===== config.mk =====
export PLATFORM = asap7
export DESIGN_NAME = mult_share_arbiter
export DESIGN_NICKNAME = d
export VERILOG_FILES = /design/src/rtl/mult_share_pkg.sv /design/src/rtl/mult_share_arbiter_mul.sv /design/src/rtl/mult_share_arbiter.sv
export SDC_FILE = /design/constraint.sdc
export NUM_CORES = 1
export LEC_CHECK = 0
export BUFFER_PORTS_ARGS = -buffer_cell BUFx2_ASAP7_75t_R
export CAP_MARGIN = 30
export CORE_MARGIN = 1
export CORE_UTILIZATION = 57
export CORNER = WC
export CTS_CLUSTER_SIZE = 40
export DETAILED_ROUTE_END_ITERATION = 8
export PLACE_DENSITY = 0.82
export SYNTH_ARGS = -nofsm -noshare
export SYNTH_HDL_FRONTEND = slang
export SYNTH_HIERARCHICAL = 1
export SYNTH_MINIMUM_KEEP_SIZE = 0
export SYNTH_SLANG_ARGS = --single-unit

===== constraint.sdc =====
# times in ps, capacitances in fF
create_clock -name clk -period 792 [get_ports clk]
set_clock_uncertainty 20 [all_clocks]
set_input_delay 39.6 -clock clk [delete_from_list [all_inputs] [get_ports clk]]
set_output_delay 39.6 -clock clk [all_outputs]
set_load 1 [all_outputs]

===== src/rtl/mult_share_pkg.sv =====
// Shared encodings for the two-requester multiplier arbiter: FSM state codes,
// grant identifiers and the round-robin pick.
package mult_share_pkg;

  localparam logic [1:0] IDLE = 2'd0;
  localparam logic [1:0] MUL  = 2'd1;
  localparam logic [1:0] DONE = 2'd2;

  localparam logic GNT0 = 1'b0;
  localparam logic GNT1 = 1'b1;

  typedef enum logic [1:0] {
    ST_IDLE = IDLE,
    ST_MUL  = MUL,
    ST_DONE = DONE
  } state_e;

  // On contention the requester that did not win last time is chosen.
  function automatic logic pick_grant(input logic r0, input logic r1, input logic last);
    if (r0 && r1) return ~last;
    else if (r1)   return GNT1;
    else           return GNT0;
  endfunction

endpackage


===== src/rtl/mult_share_arbiter_mul.sv =====
// Unsigned combinational multiplier producing the full 2n-bit product.
module multiplyOperator #(
  parameter int n = 4
) (
  input  logic [n-1:0]   A,
  input  logic [n-1:0]   B,
  output logic [2*n-1:0] Z
);

  assign Z = {{n{1'b0}}, A} * {{n{1'b0}}, B};

endmodule


===== src/rtl/mult_share_arbiter.sv =====
// Round-robin sharing of one multiplier between two requesters; operands are
// latched at grant, the product is captured one cycle later and announced by done.
module mult_share_arbiter
  import mult_share_pkg::*;
#(
  parameter int n = 4
) (
  input  logic           clk,
  input  logic           rst,
  input  logic           req0,
  input  logic [n-1:0]   a0,
  input  logic [n-1:0]   b0,
  input  logic           req1,
  input  logic [n-1:0]   a1,
  input  logic [n-1:0]   b1,
  output logic           done0,
  output logic           done1,
  output logic [2*n-1:0] z,
  output logic           busy
);

  state_e         state_q;
  logic [n-1:0]   op_a_q;
  logic [n-1:0]   op_b_q;
  logic           gnt_q;
  logic           last_grant_q;
  logic [2*n-1:0] z_q;
  logic           done0_q;
  logic           done1_q;
  logic           busy_q;

  logic           grant_d;
  logic [2*n-1:0] mul_z;

  always_comb begin
    grant_d = pick_grant(req0, req1, last_grant_q);
  end

  multiplyOperator #(.n(n)) u_mul (
    .A (op_a_q),
    .B (op_b_q),
    .Z (mul_z)
  );

  always_ff @(posedge clk) begin
    if (rst) begin
      state_q      <= ST_IDLE;
      op_a_q       <= '0;
      op_b_q       <= '0;
      gnt_q        <= GNT0;
      last_grant_q <= GNT1;
      z_q          <= '0;
      done0_q      <= 1'b0;
      done1_q      <= 1'b0;
      busy_q       <= 1'b0;
    end else begin
      done0_q <= 1'b0;
      done1_q <= 1'b0;
      case (state_q)
        ST_IDLE: begin
          if (req0 || req1) begin
            gnt_q        <= grant_d;
            last_grant_q <= grant_d;
            op_a_q       <= (grant_d == GNT1) ? a1 : a0;
            op_b_q       <= (grant_d == GNT1) ? b1 : b0;
            state_q      <= ST_MUL;
            busy_q       <= 1'b1;
          end
        end
        ST_MUL: begin
          z_q     <= mul_z;
          state_q <= ST_DONE;
        end
        ST_DONE: begin
          // Requests are ignored here; the pulse appears as we return to IDLE.
          done0_q <= (gnt_q == GNT0);
          done1_q <= (gnt_q == GNT1);
          state_q <= ST_IDLE;
          busy_q  <= 1'b0;
        end
        default: begin
          state_q <= ST_IDLE;
          busy_q  <= 1'b0;
        end
      endcase
    end
  end

  assign done0 = done0_q;
  assign done1 = done1_q;
  assign z     = z_q;
  assign busy  = busy_q;

endmodule


==> results.toml, run 1 <==
[outcome]
status = "completed"

[cts]
postCtsSetupBuffers = 0
cts_max_path_buffers = 2
cts.htree.levels = 1
root_buffer = "BUFx2"
clk_pin_slew_ps = 69
insertion_delay_ps = 75
cts_tree = "done"
numCtsBuffers = 3
clkSinkCount = 23

[worst_setup_path]
worst-setup-path-type = "reg2reg"
ff2ff_path_depth = 11
r2r_start = "op_b_q[3]$_SDFFE_PP0P_"
cp_slowest_cell = "FAx1"
setup.worst_path.start_class = "register"
path_cells = "INVx1 > AND2x2 > XNOR2x2 > XNOR2x2 > FAx1 > INVx1 > FAx1 > OA211x2 > OA33x2 > XOR2x1 > OA211x2"
worst_setup_path_end_kind = "register"
cpPeakStageDelay_ps = 146
worstReg2RegEnd = "z[6]$_SDFFE_PP0P_"
path_max_fanout = 8
crit_required_ps = 850
r2r_slack_ps = 44
arrival_ps = 807

[route]
ant_nets = 0
first_iter_violations = 17
vias_per_cell = 5.75
routedWlPerCell_um = 1.29
vias = 1569
wl_m2_um = 133
drc_errors = 0
wl_um = 351
dr.pass1.iters = 4
dr_wl_m3_um = 179
wl_m4_um = 26

[synth]
yosys.area.top_type = "DFFHQNx1"
synth_common_cells = "INVx1 (33), DFFHQNx1 (23), AND2x2 (22)"
synth_compound_area_share_pct = 23.7
yosys.area_share.simple_pct = 21.4
avgSynthCellArea_um2 = 0.118
synthXorXnorAreaFrac_pct = 8.07
seq_area_frac_synth_pct = 27.1
yosys_warnings = 33
yosys_register_bits = 23
ys_async_sr_fraction_pct = 0
yosys.area_share.adder_pct = 3.00
netlist-cell-type-count = 32
synth-main-ff-cell = "DFFHQNx1"
synthesis.nets = 232
synth_comb_area_leader = "compound AO/OA/AOI/OAI gates"
post-synth-top-count-cell = "INVx1"
synth_area_um2 = 24.8
syn_inst = 209
netlist.area_leader.share_pct = 27.1
synthTopCellsByArea = "DFFHQNx1 (27%), OA211x2 (9.0%), AND2x2 (7.8%), AO21x1 (7.4%), BUFx6f (5.9%)"

[hold_path]
hold_depth = 4
min_path_type = "in2reg"
holdPathEnd = "busy$_SDFFE_PP0P_"
min_from = "rst"

[cells_and_area]
antenna-diode-count = 0
area_growth_pct = 7.95
final_layout_size_suffix_gt1_share_pct = 45.3
fill_cells = 236
nets = 249
final_area_um2 = 26.7

[floorplan]
initial_core_util_pct = 58.5
rows = 24
dieArea_um2 = 73.8
core_area_um2 = 42.3
dieWidth_um = 8.59
io-pin-count = 31
die_h_um = 8.59

[placement]
dpl.hpwl_um = 290
portBuffers = 30
placed_cell_area_um2 = 25.9
gp_congestion = 0.482

[pwr]
internal-power_w = 0.0000562
swShare_pct = 27.7
power_frac_comb_pct = 31.0
power_density_nw_per_um2 = 2930
p_leak_nw = 329
clkPwrFrac_pct = 27.9
pwr-share-seq_pct = 41.1
ir_worst_vdd_mv = 1.18
power_switching_w = 0.0000217

[timing]
holdWs_ps = 3.81
drv_slew = 0
hold_violations = 0
setup_violations = 0
finalSetupTns_ps = 0
max_slew_margin_pct = 24.8
tightest_slew_ps = 241
min_period_ps = 748
period_share_pct = 94.5
rsz0062_at_grt = "false"
fmax_mhz = 1340

[global_route]
overflow = 0
grt_max_degree = 20
grt_pass1_wl_um = 616
grt_pass1_vias = 1539
grtUsageTotal_pct = 6.20

[flow_run]
maxCapViolCount = 0
## sequential cells by signal (all words and copies together) (netlist names)
| register | flops |
|---|---|
| busy | 1 |
| done0 | 1 |
| done1 | 1 |
| gnt_q | 1 |
| last_grant_q | 1 |
| op_a_q | 4 |
| op_b_q | 4 |
| state_q | 2 |
| z | 8 |
## layout make-up
type                            instances  area (um2)  area share [%]
Clock buffer                            4       0.656            2.45
Inverter                               33        1.44            5.40
Multi-Input combinational cell        129        13.9            52.0
Sequential cell                        23        6.71            25.1
Tap cell                               48        1.40            5.24
Timing Repair Buffer                   36        2.62            9.82
## layer usage
metal,GRT usage (%),share of wire [%],vias up
M1,-,-,688
M7,0,0,-
M2,11.8,38,808
M6,0,0,0
M4,2.41,7.4,13
M5,2.07,3.4,0
M3,13.5,51,60
## through the flow
step / power [W] / setup slack (ps) / cells / utilization, %
final: 0.0000782 / 43.5 / 273 / 63.1
after global routing: 0.0000806 / 20.3 / 273 / 63.1
after CTS: 0.0000784 / 44.2 / 273 / 63.1
after detailed placement: 0.0000575 / 49.2 / 267 / 61.2
after global placement: 0.0000572 / 64.9 / 267 / 61.2
after floorplan: 0.0000575 / 27.9 / 209 / -
## how the worst max path moves through the flow
stage / start / depth (start not counted) / to / slack (ps)
after floorplan: op_b_q[2]$_SDFFE_PP0P_ / 13 / z[6]$_SDFFE_PP0P_ / 28
after global placement: op_b_q[3]$_SDFFE_PP0P_ / 11 / z[6]$_SDFFE_PP0P_ / 65
after detailed placement: op_b_q[3]$_SDFFE_PP0P_ / 11 / z[6]$_SDFFE_PP0P_ / 49
after CTS: op_b_q[3]$_SDFFE_PP0P_ / 11 / z[6]$_SDFFE_PP0P_ / 44
after global routing: op_b_q[3]$_SDFFE_PP0P_ / 11 / z[6]$_SDFFE_PP0P_ / 20
final: op_b_q[3]$_SDFFE_PP0P_ / 11 / z[6]$_SDFFE_PP0P_ / 44
## cell families (layout without fill, tap and decap cells)
group	Yosys count	in the layout
fa+ha+maj	4	4
xor+xnor	12	12
flops	23	23
buf+inv	57	73
simple gates	58	58
compound gates	55	55
## power groups by stage
stage | clock network (W) | registers [W] | logic, W
after detailed placement | 0 | 0.0000333 | 0.0000242
after CTS | 0.0000218 | 0.0000322 | 0.0000244
final | 0.0000218 | 0.0000321 | 0.0000243
after global placement | 0 | 0.0000332 | 0.0000240
after floorplan | 0 | 0.0000330 | 0.0000245
after global routing | 0.0000226 | 0.0000323 | 0.0000256
## timing repair
action                    CTS  global route
resized for setup           0             0
hold endpoints to repair    4             0
hold buffers                2             0
## placed cells by master (no fill, tap or decap), types with 2 or more instances in the layout
cell type  synthesis  layout
NOR2x1             4       4
XNOR2x2            5       5
DFFHQNx1          23      23
NAND2x1           15      15
AO21x1            21      21
XOR2x2             2       2
OR3x1              6       6
XNOR2x1            3       3
OA21x2             4       4
AND4x1             2       2
OA22x2             2       2
BUFx2             12      39
FAx1               3       3
AND3x1             3       3
INVx1             33      33
OAI21x1            3       3
OA211x2           19      19
XOR2x1             2       2
AND2x4             3       3
OR2x2              2       2
AND2x2            22      22
## worst max-delay path: cells and delay by family, from the launching register on
kind	cells	cell delay, ps
AOI/OAI and AO/OA	3	180
xor gates and xnor gates	3	137
adders and majority gates	2	190
buffers and inverters	2	83
DFF	1	96
and+or+nand+nor	1	46
(Power assumes the default switching activity.)
==> run 2, diff against run 1 <==
--- a/config.mk
+++ b/config.mk
@@ -12,9 +12,7 @@
 export CORNER = WC
 export CTS_CLUSTER_SIZE = 40
 export DETAILED_ROUTE_END_ITERATION = 8
-export PLACE_DENSITY = 0.82
+export PLACE_DENSITY = 0.83
 export SYNTH_ARGS = -nofsm -noshare
 export SYNTH_HDL_FRONTEND = slang
-export SYNTH_HIERARCHICAL = 1
-export SYNTH_MINIMUM_KEEP_SIZE = 0
 export SYNTH_SLANG_ARGS = --single-unit
==> run 2 against run 1 <==
Compared with the run above: final cell count grew 0.37%; die area shrank 0.53%; worst hold slack gained 1.5 ps; critical path type unchanged; largest cell class unchanged; largest power group unchanged.
==> results.toml, run 2 <==
[cells_and_area]
largest_reg_flops = 8
antenna-diode-count = 0
multi_input_area_um2 = 14.6
nets = 250
area_growth_pct = 11.7
layout_commonest_cell = "BUFx2"
fill_cells = 222
final_cell_mix = "BUFx2 (44), INVx1 (26), DFFHQNx1 (23)"
final_layout_size_suffix_gt1_share_pct = 44.7
regArea_um2 = 6.71
fin_cells = 274

[route]
vias_per_cell = 6.08
drc_errors = 0
first_iter_violations = 32
routedWlPerCell_um = 1.41
dr.pass1.iters = 4
vias = 1666
wl_um = 385
ant_nets = 0
wl_m4_um = 34
dr_wl_m3_um = 190
wl_m2_um = 149

[worst_setup_path]
r2r_slack_ps = 43
path_max_fanout = 9
crit_required_ps = 853
cp_top_family = "adder cells"
crit_top_cell = "XNOR2x2"
path_buf_inv = 1
setup.worst_path.start_class = "register"
worst-setup-path-type = "reg2reg"
path_cells = "OR2x4 > XNOR2x2 > XNOR2x2 > FAx1 > INVx1 > FAx1 > OA211x2 > OAI22x1 > XNOR2x2 > OA21x2"
cpPeakStageDelay_ps = 187
arrival_ps = 810
cp_slowest_cell = "FAx1"
worst_setup_path_end_kind = "register"

[floorplan]
initial_core_util_pct = 58.1
core_area_um2 = 42.3
die_h_um = 8.57
dieWidth_um = 8.57
io-pin-count = 31
rows = 24
dieArea_um2 = 73.4

[timing]
min_period_ps = 749
hold_violations = 0
max_slew_margin_pct = 29.5
rsz0062_at_grt = "false"
fmax_mhz = 1340
tightest_slew_ps = 226
period_share_pct = 94.6
finalSetupTns_ps = 0
setup_violations = 0
drv_slew = 0

[synth]
yosys_warnings = 1
yosys_register_bits = 23
yosys.area.top_type = "DFFHQNx1"
synth-main-ff-cell = "DFFHQNx1"
synth_area_um2 = 24.6
seq_area_frac_synth_pct = 27.3
synth_common_cells = "INVx1 (26), DFFHQNx1 (23), BUFx2 (19)"
avgSynthCellArea_um2 = 0.119
synthTopCellsByArea = "DFFHQNx1 (27%), OA211x2 (6.6%), BUFx2 (5.6%), NOR2x1 (5.3%), AND2x2 (5.0%)"
post-synth-top-count-cell = "INVx1"
netlist.area_leader.share_pct = 27.3
ys_async_sr_fraction_pct = 0
syn_inst = 206
synthesis.nets = 229
netlist-cell-type-count = 40

[cts]
insertion_delay_ps = 75
clk_pin_slew_ps = 68
ctsHoldBuffers = 3
cts_tree = "done"
postCtsSetupBuffers = 0
clkSinkCount = 23
cts.htree.levels = 1
post_cts_resized = 0
root_buffer = "BUFx2"
cts_max_path_buffers = 2
numCtsBuffers = 3

[pwr]
ir_worst_vdd_mv = 0.974
p_leak_nw = 321
power_density_nw_per_um2 = 2870
total_power_w = 0.0000788

[outcome]
status = "completed"

[global_route]
overflow = 0
grt_pass1_wl_um = 682
grt_pass1_vias = 1637
grt_max_degree = 20
grtUsageTotal_pct = 6.97

[placement]
portBuffers = 30
gp_congestion = 0.484
dpl.hpwl_um = 302
place_inst = 267

[flow_run]
maxCapViolCount = 0

[hold_path]
min_path_type = "in2reg"
run 2: area by class of cell:
cell class / count / area share, %
multi-input cells: 132 / 53.1
flip-flops and latches: 23 / 24.4
repair buffers: 41 / 10.9
well taps: 48 / 5.10
inverters: 26 / 4.14
clock buffers: 4 / 2.39
run 2: metrics by stage:
stage                     utilization [%]  setup slack [ps]  hold slack [ps]  instance area [um2]
after floorplan                         -              89.0             53.1                 24.6
after global placement               62.8              53.3             60.8                 26.6
after detailed placement             62.8              42.4             61.6                 26.6
after CTS                            64.8              40.5             4.55                 27.5
after global routing                 64.8              12.6            0.865                 27.5
final                                64.8              43.1             5.27                 27.5
run 2: final timing paths:
kind,end,cells past startpoint,from
setup / recovery,z[6]$_SDFFE_PP0P_,10,op_a_q[2]$_SDFFE_PP0P_
hold / removal,last_grant_q$_SDFFE_PP1P_,3,req1
setup reg to reg,z[6]$_SDFFE_PP0P_,10,op_a_q[2]$_SDFFE_PP0P_
hold reg to reg,z[7]$_SDFFE_PP0P_,1,z[7]$_SDFFE_PP0P_
run 2: power breakdown:
part / switching (W) / internal (W) / total (W)
Combinational: 0.0000128 / 0.0000121 / 0.0000251
Sequential: 0.00000138 / 0.0000305 / 0.0000320
Clock: 0.00000874 / 0.0000130 / 0.0000217
run 2: metal layers:
layer	share of wire, %	up-vias	global-route usage, %
M7	0	-	0
M6	0	0	0
M5	2.9	0	2.24
M4	8.8	15	2.96
M3	49	65	13.8
M2	39	879	14.9
M1	-	707	-
run 2: cells by family after synthesis:
kind of cell / share of synthesized area [%]
AOI/OAI and AO/OA: 23.8
xor gates and xnor gates: 6.64
adders and majority gates: 4.09
buffers and inverters: 13.5
DFF: 27.3
and+or+nand+nor: 24.7
run 2: worst reg2reg max path, stage delays in order (launching register included):
cell and delay [ps]:
DFFHQNx1 92, OR2x4 55, XNOR2x2 45, XNOR2x2 57, FAx1 187, INVx1 55, FAx1 62, OA211x2 68
OAI22x1 25, XNOR2x2 57, OA21x2 36
==> run 3, diff against run 2 <==
--- a/config.mk
+++ b/config.mk
@@ -8,11 +8,11 @@
 export BUFFER_PORTS_ARGS = -buffer_cell BUFx2_ASAP7_75t_R
 export CAP_MARGIN = 30
 export CORE_MARGIN = 1
-export CORE_UTILIZATION = 57
+export CORE_UTILIZATION = 23
 export CORNER = WC
 export CTS_CLUSTER_SIZE = 40
 export DETAILED_ROUTE_END_ITERATION = 8
-export PLACE_DENSITY = 0.83
+export PLACE_DENSITY = 0.42
 export SYNTH_ARGS = -nofsm -noshare
 export SYNTH_HDL_FRONTEND = slang
 export SYNTH_SLANG_ARGS = --single-unit
==> run 3 against run 2 <==
Compared with the run above: setup slack improved by 53 ps; critical path type unchanged; first-iteration DRC count fell by 72%; sequential cell count did not move; critical endpoint unchanged; worst hold slack improved by 1.8 ps; fmax rose by 7.6%; sequential power barely moved; non-clock buffer count rose by 1.
==> results.toml, run 3 (synthesis gave the netlist of run 2 again) <==
[outcome]
status = "completed"

[route]
wl_m4_um = 31
vias = 1648
first_iter_violations = 9
vias_per_cell = 5.48
routedWlPerCell_um = 1.51
dr_wl_m3_um = 206
dr.pass1.iters = 2
wl_m2_um = 203
drc_errors = 0
wl_um = 455
ant_nets = 0

[worst_setup_path]
ff2ff_path_depth = 10
worst_setup_path_end_kind = "register"
r2r_start = "op_a_q[2]$_SDFFE_PP0P_"
path_max_fanout = 9
worstReg2RegEnd = "z[6]$_SDFFE_PP0P_"
crit_required_ps = 852
setup.worst_path.start_class = "register"
worst-setup-path-type = "reg2reg"
r2r_slack_ps = 96
arrival_ps = 756

[cells_and_area]
multi_input_area_um2 = 14.6
fill_cells = 510
antenna-diode-count = 0
regArea_um2 = 6.71
nets = 251
largest_reg_flops = 8
area_growth_pct = 15.1
layout_commonest_cell = "BUFx2"
final_cell_mix = "BUFx2 (45), INVx1 (26), DFFHQNx1 (23)"
final_layout_size_suffix_gt1_share_pct = 44.9
fin_util_pct = 27.6

[floorplan]
io-pin-count = 31
rows = 37
dieWidth_um = 12.3
initial_core_util_pct = 24.0
die_h_um = 12.3
dieArea_um2 = 152
core_area_um2 = 102

[pwr]
power_density_nw_per_um2 = 2820
p_leak_nw = 322
ir_worst_vdd_mv = 0.773

[timing]
max_slew_margin_pct = 27.7
finalSetupTns_ps = 0
fmax_mhz = 1440
period_share_pct = 87.9
rsz0062_at_grt = "false"
hold_violations = 0
drv_slew = 0
tightest_slew_ps = 231
setup_violations = 0
min_period_ps = 696

[cts]
insertion_delay_ps = 77
clkSinkCount = 23
numCtsBuffers = 3
root_buffer = "BUFx2"
cts_max_path_buffers = 2
cts_tree = "done"
clk_pin_slew_ps = 72
cts.htree.levels = 1

[global_route]
overflow = 0
grtUsageTotal_pct = 3.75
grt_pass1_vias = 1609
grt_max_degree = 20
grt_pass1_wl_um = 736

[placement]
portBuffers = 30
gp_congestion = 0.530
dpl.hpwl_um = 356

[hold_path]
hold_depth = 3
min_from = "b0[3]"
holdPathEnd = "op_b_q[3]$_SDFFE_PP0P_"
min_path_type = "in2reg"

[flow_run]
maxCapViolCount = 0
## run 3: cell count changes in the layout (fill, tap and decap cells not counted)
| cell | before | now |
|---|---|---|
| BUFx2 | 44 | 45 |
## run 3: timing repair
action                    CTS  global route
setup buffers               0             0
hold buffers                4             0
hold endpoints to repair    6             0
gates resized for setup     0             0
## run 3: layout make-up
| type | instances | area share [%] |
|---|---|---|
| tap | 74 | 7.63 |
| clock buffer | 4 | 2.32 |
| inverter | 26 | 4.02 |
| multi-input combinational | 132 | 51.5 |
| sequential | 23 | 23.7 |
| timing repair buffer | 42 | 10.8 |
## run 3: through the flow
stage / total power [W] / hold WS, ps / setup WS [ps] / instances / area, um2
after floorplan: 0.0000563 / 53.1 / 89.0 / 206 / 24.6
after global placement: 0.0000584 / 63.9 / 105 / 293 / 27.3
after detailed placement: 0.0000585 / 64.6 / 96.6 / 293 / 27.3
after CTS: 0.0000807 / 4.39 / 87.0 / 301 / 28.3
after global routing: 0.0000827 / 2.49 / 64.4 / 301 / 28.3
final: 0.0000798 / 7.03 / 95.9 / 301 / 28.3
## run 3: worst max-delay path, cell delays in order, from the launching register on
cell and delay, ps:
DFFHQNx1 94, OR2x4 55, XNOR2x2 45, XNOR2x2 56, FAx1 158, INVx1 37
FAx1 53, OA211x2 66, OAI22x1 24, XNOR2x2 56, OA21x2 36
## run 3: worst max path at each step
| stage | from | slack [ps] | cells after the start | to |
|---|---|---|---|---|
| after floorplan | op_b_q[1]$_SDFFE_PP0P_ | 89 | 11 | z[6]$_SDFFE_PP0P_ |
| after global placement | op_a_q[2]$_SDFFE_PP0P_ | 105 | 10 | z[6]$_SDFFE_PP0P_ |
| after detailed placement | op_a_q[2]$_SDFFE_PP0P_ | 97 | 10 | z[6]$_SDFFE_PP0P_ |
| after CTS | op_a_q[2]$_SDFFE_PP0P_ | 87 | 10 | z[6]$_SDFFE_PP0P_ |
| after global routing | op_a_q[2]$_SDFFE_PP0P_ | 64 | 10 | z[6]$_SDFFE_PP0P_ |
| final | op_a_q[2]$_SDFFE_PP0P_ | 96 | 10 | z[6]$_SDFFE_PP0P_ |
## run 3: report_power, final
group / internal (W) / switching (W) / total (W)
Clock: 0.0000130 / 0.00000944 / 0.0000225
Sequential: 0.0000305 / 0.00000171 / 0.0000323
Combinational: 0.0000122 / 0.0000126 / 0.0000251
Total: 0.0000557 / 0.0000237 / 0.0000798
## run 3: routing by layer
layer / global-route usage (%) / up-vias / part of all wire [%]
M1: - / 711 / -
M2: 8.73 / 863 / 45
M3: 6.99 / 62 / 45
M4: 1.69 / 12 / 6.8
M5: 0.984 / 0 / 2.9
M6: 0 / 0 / 0
M7: 0 / - / 0
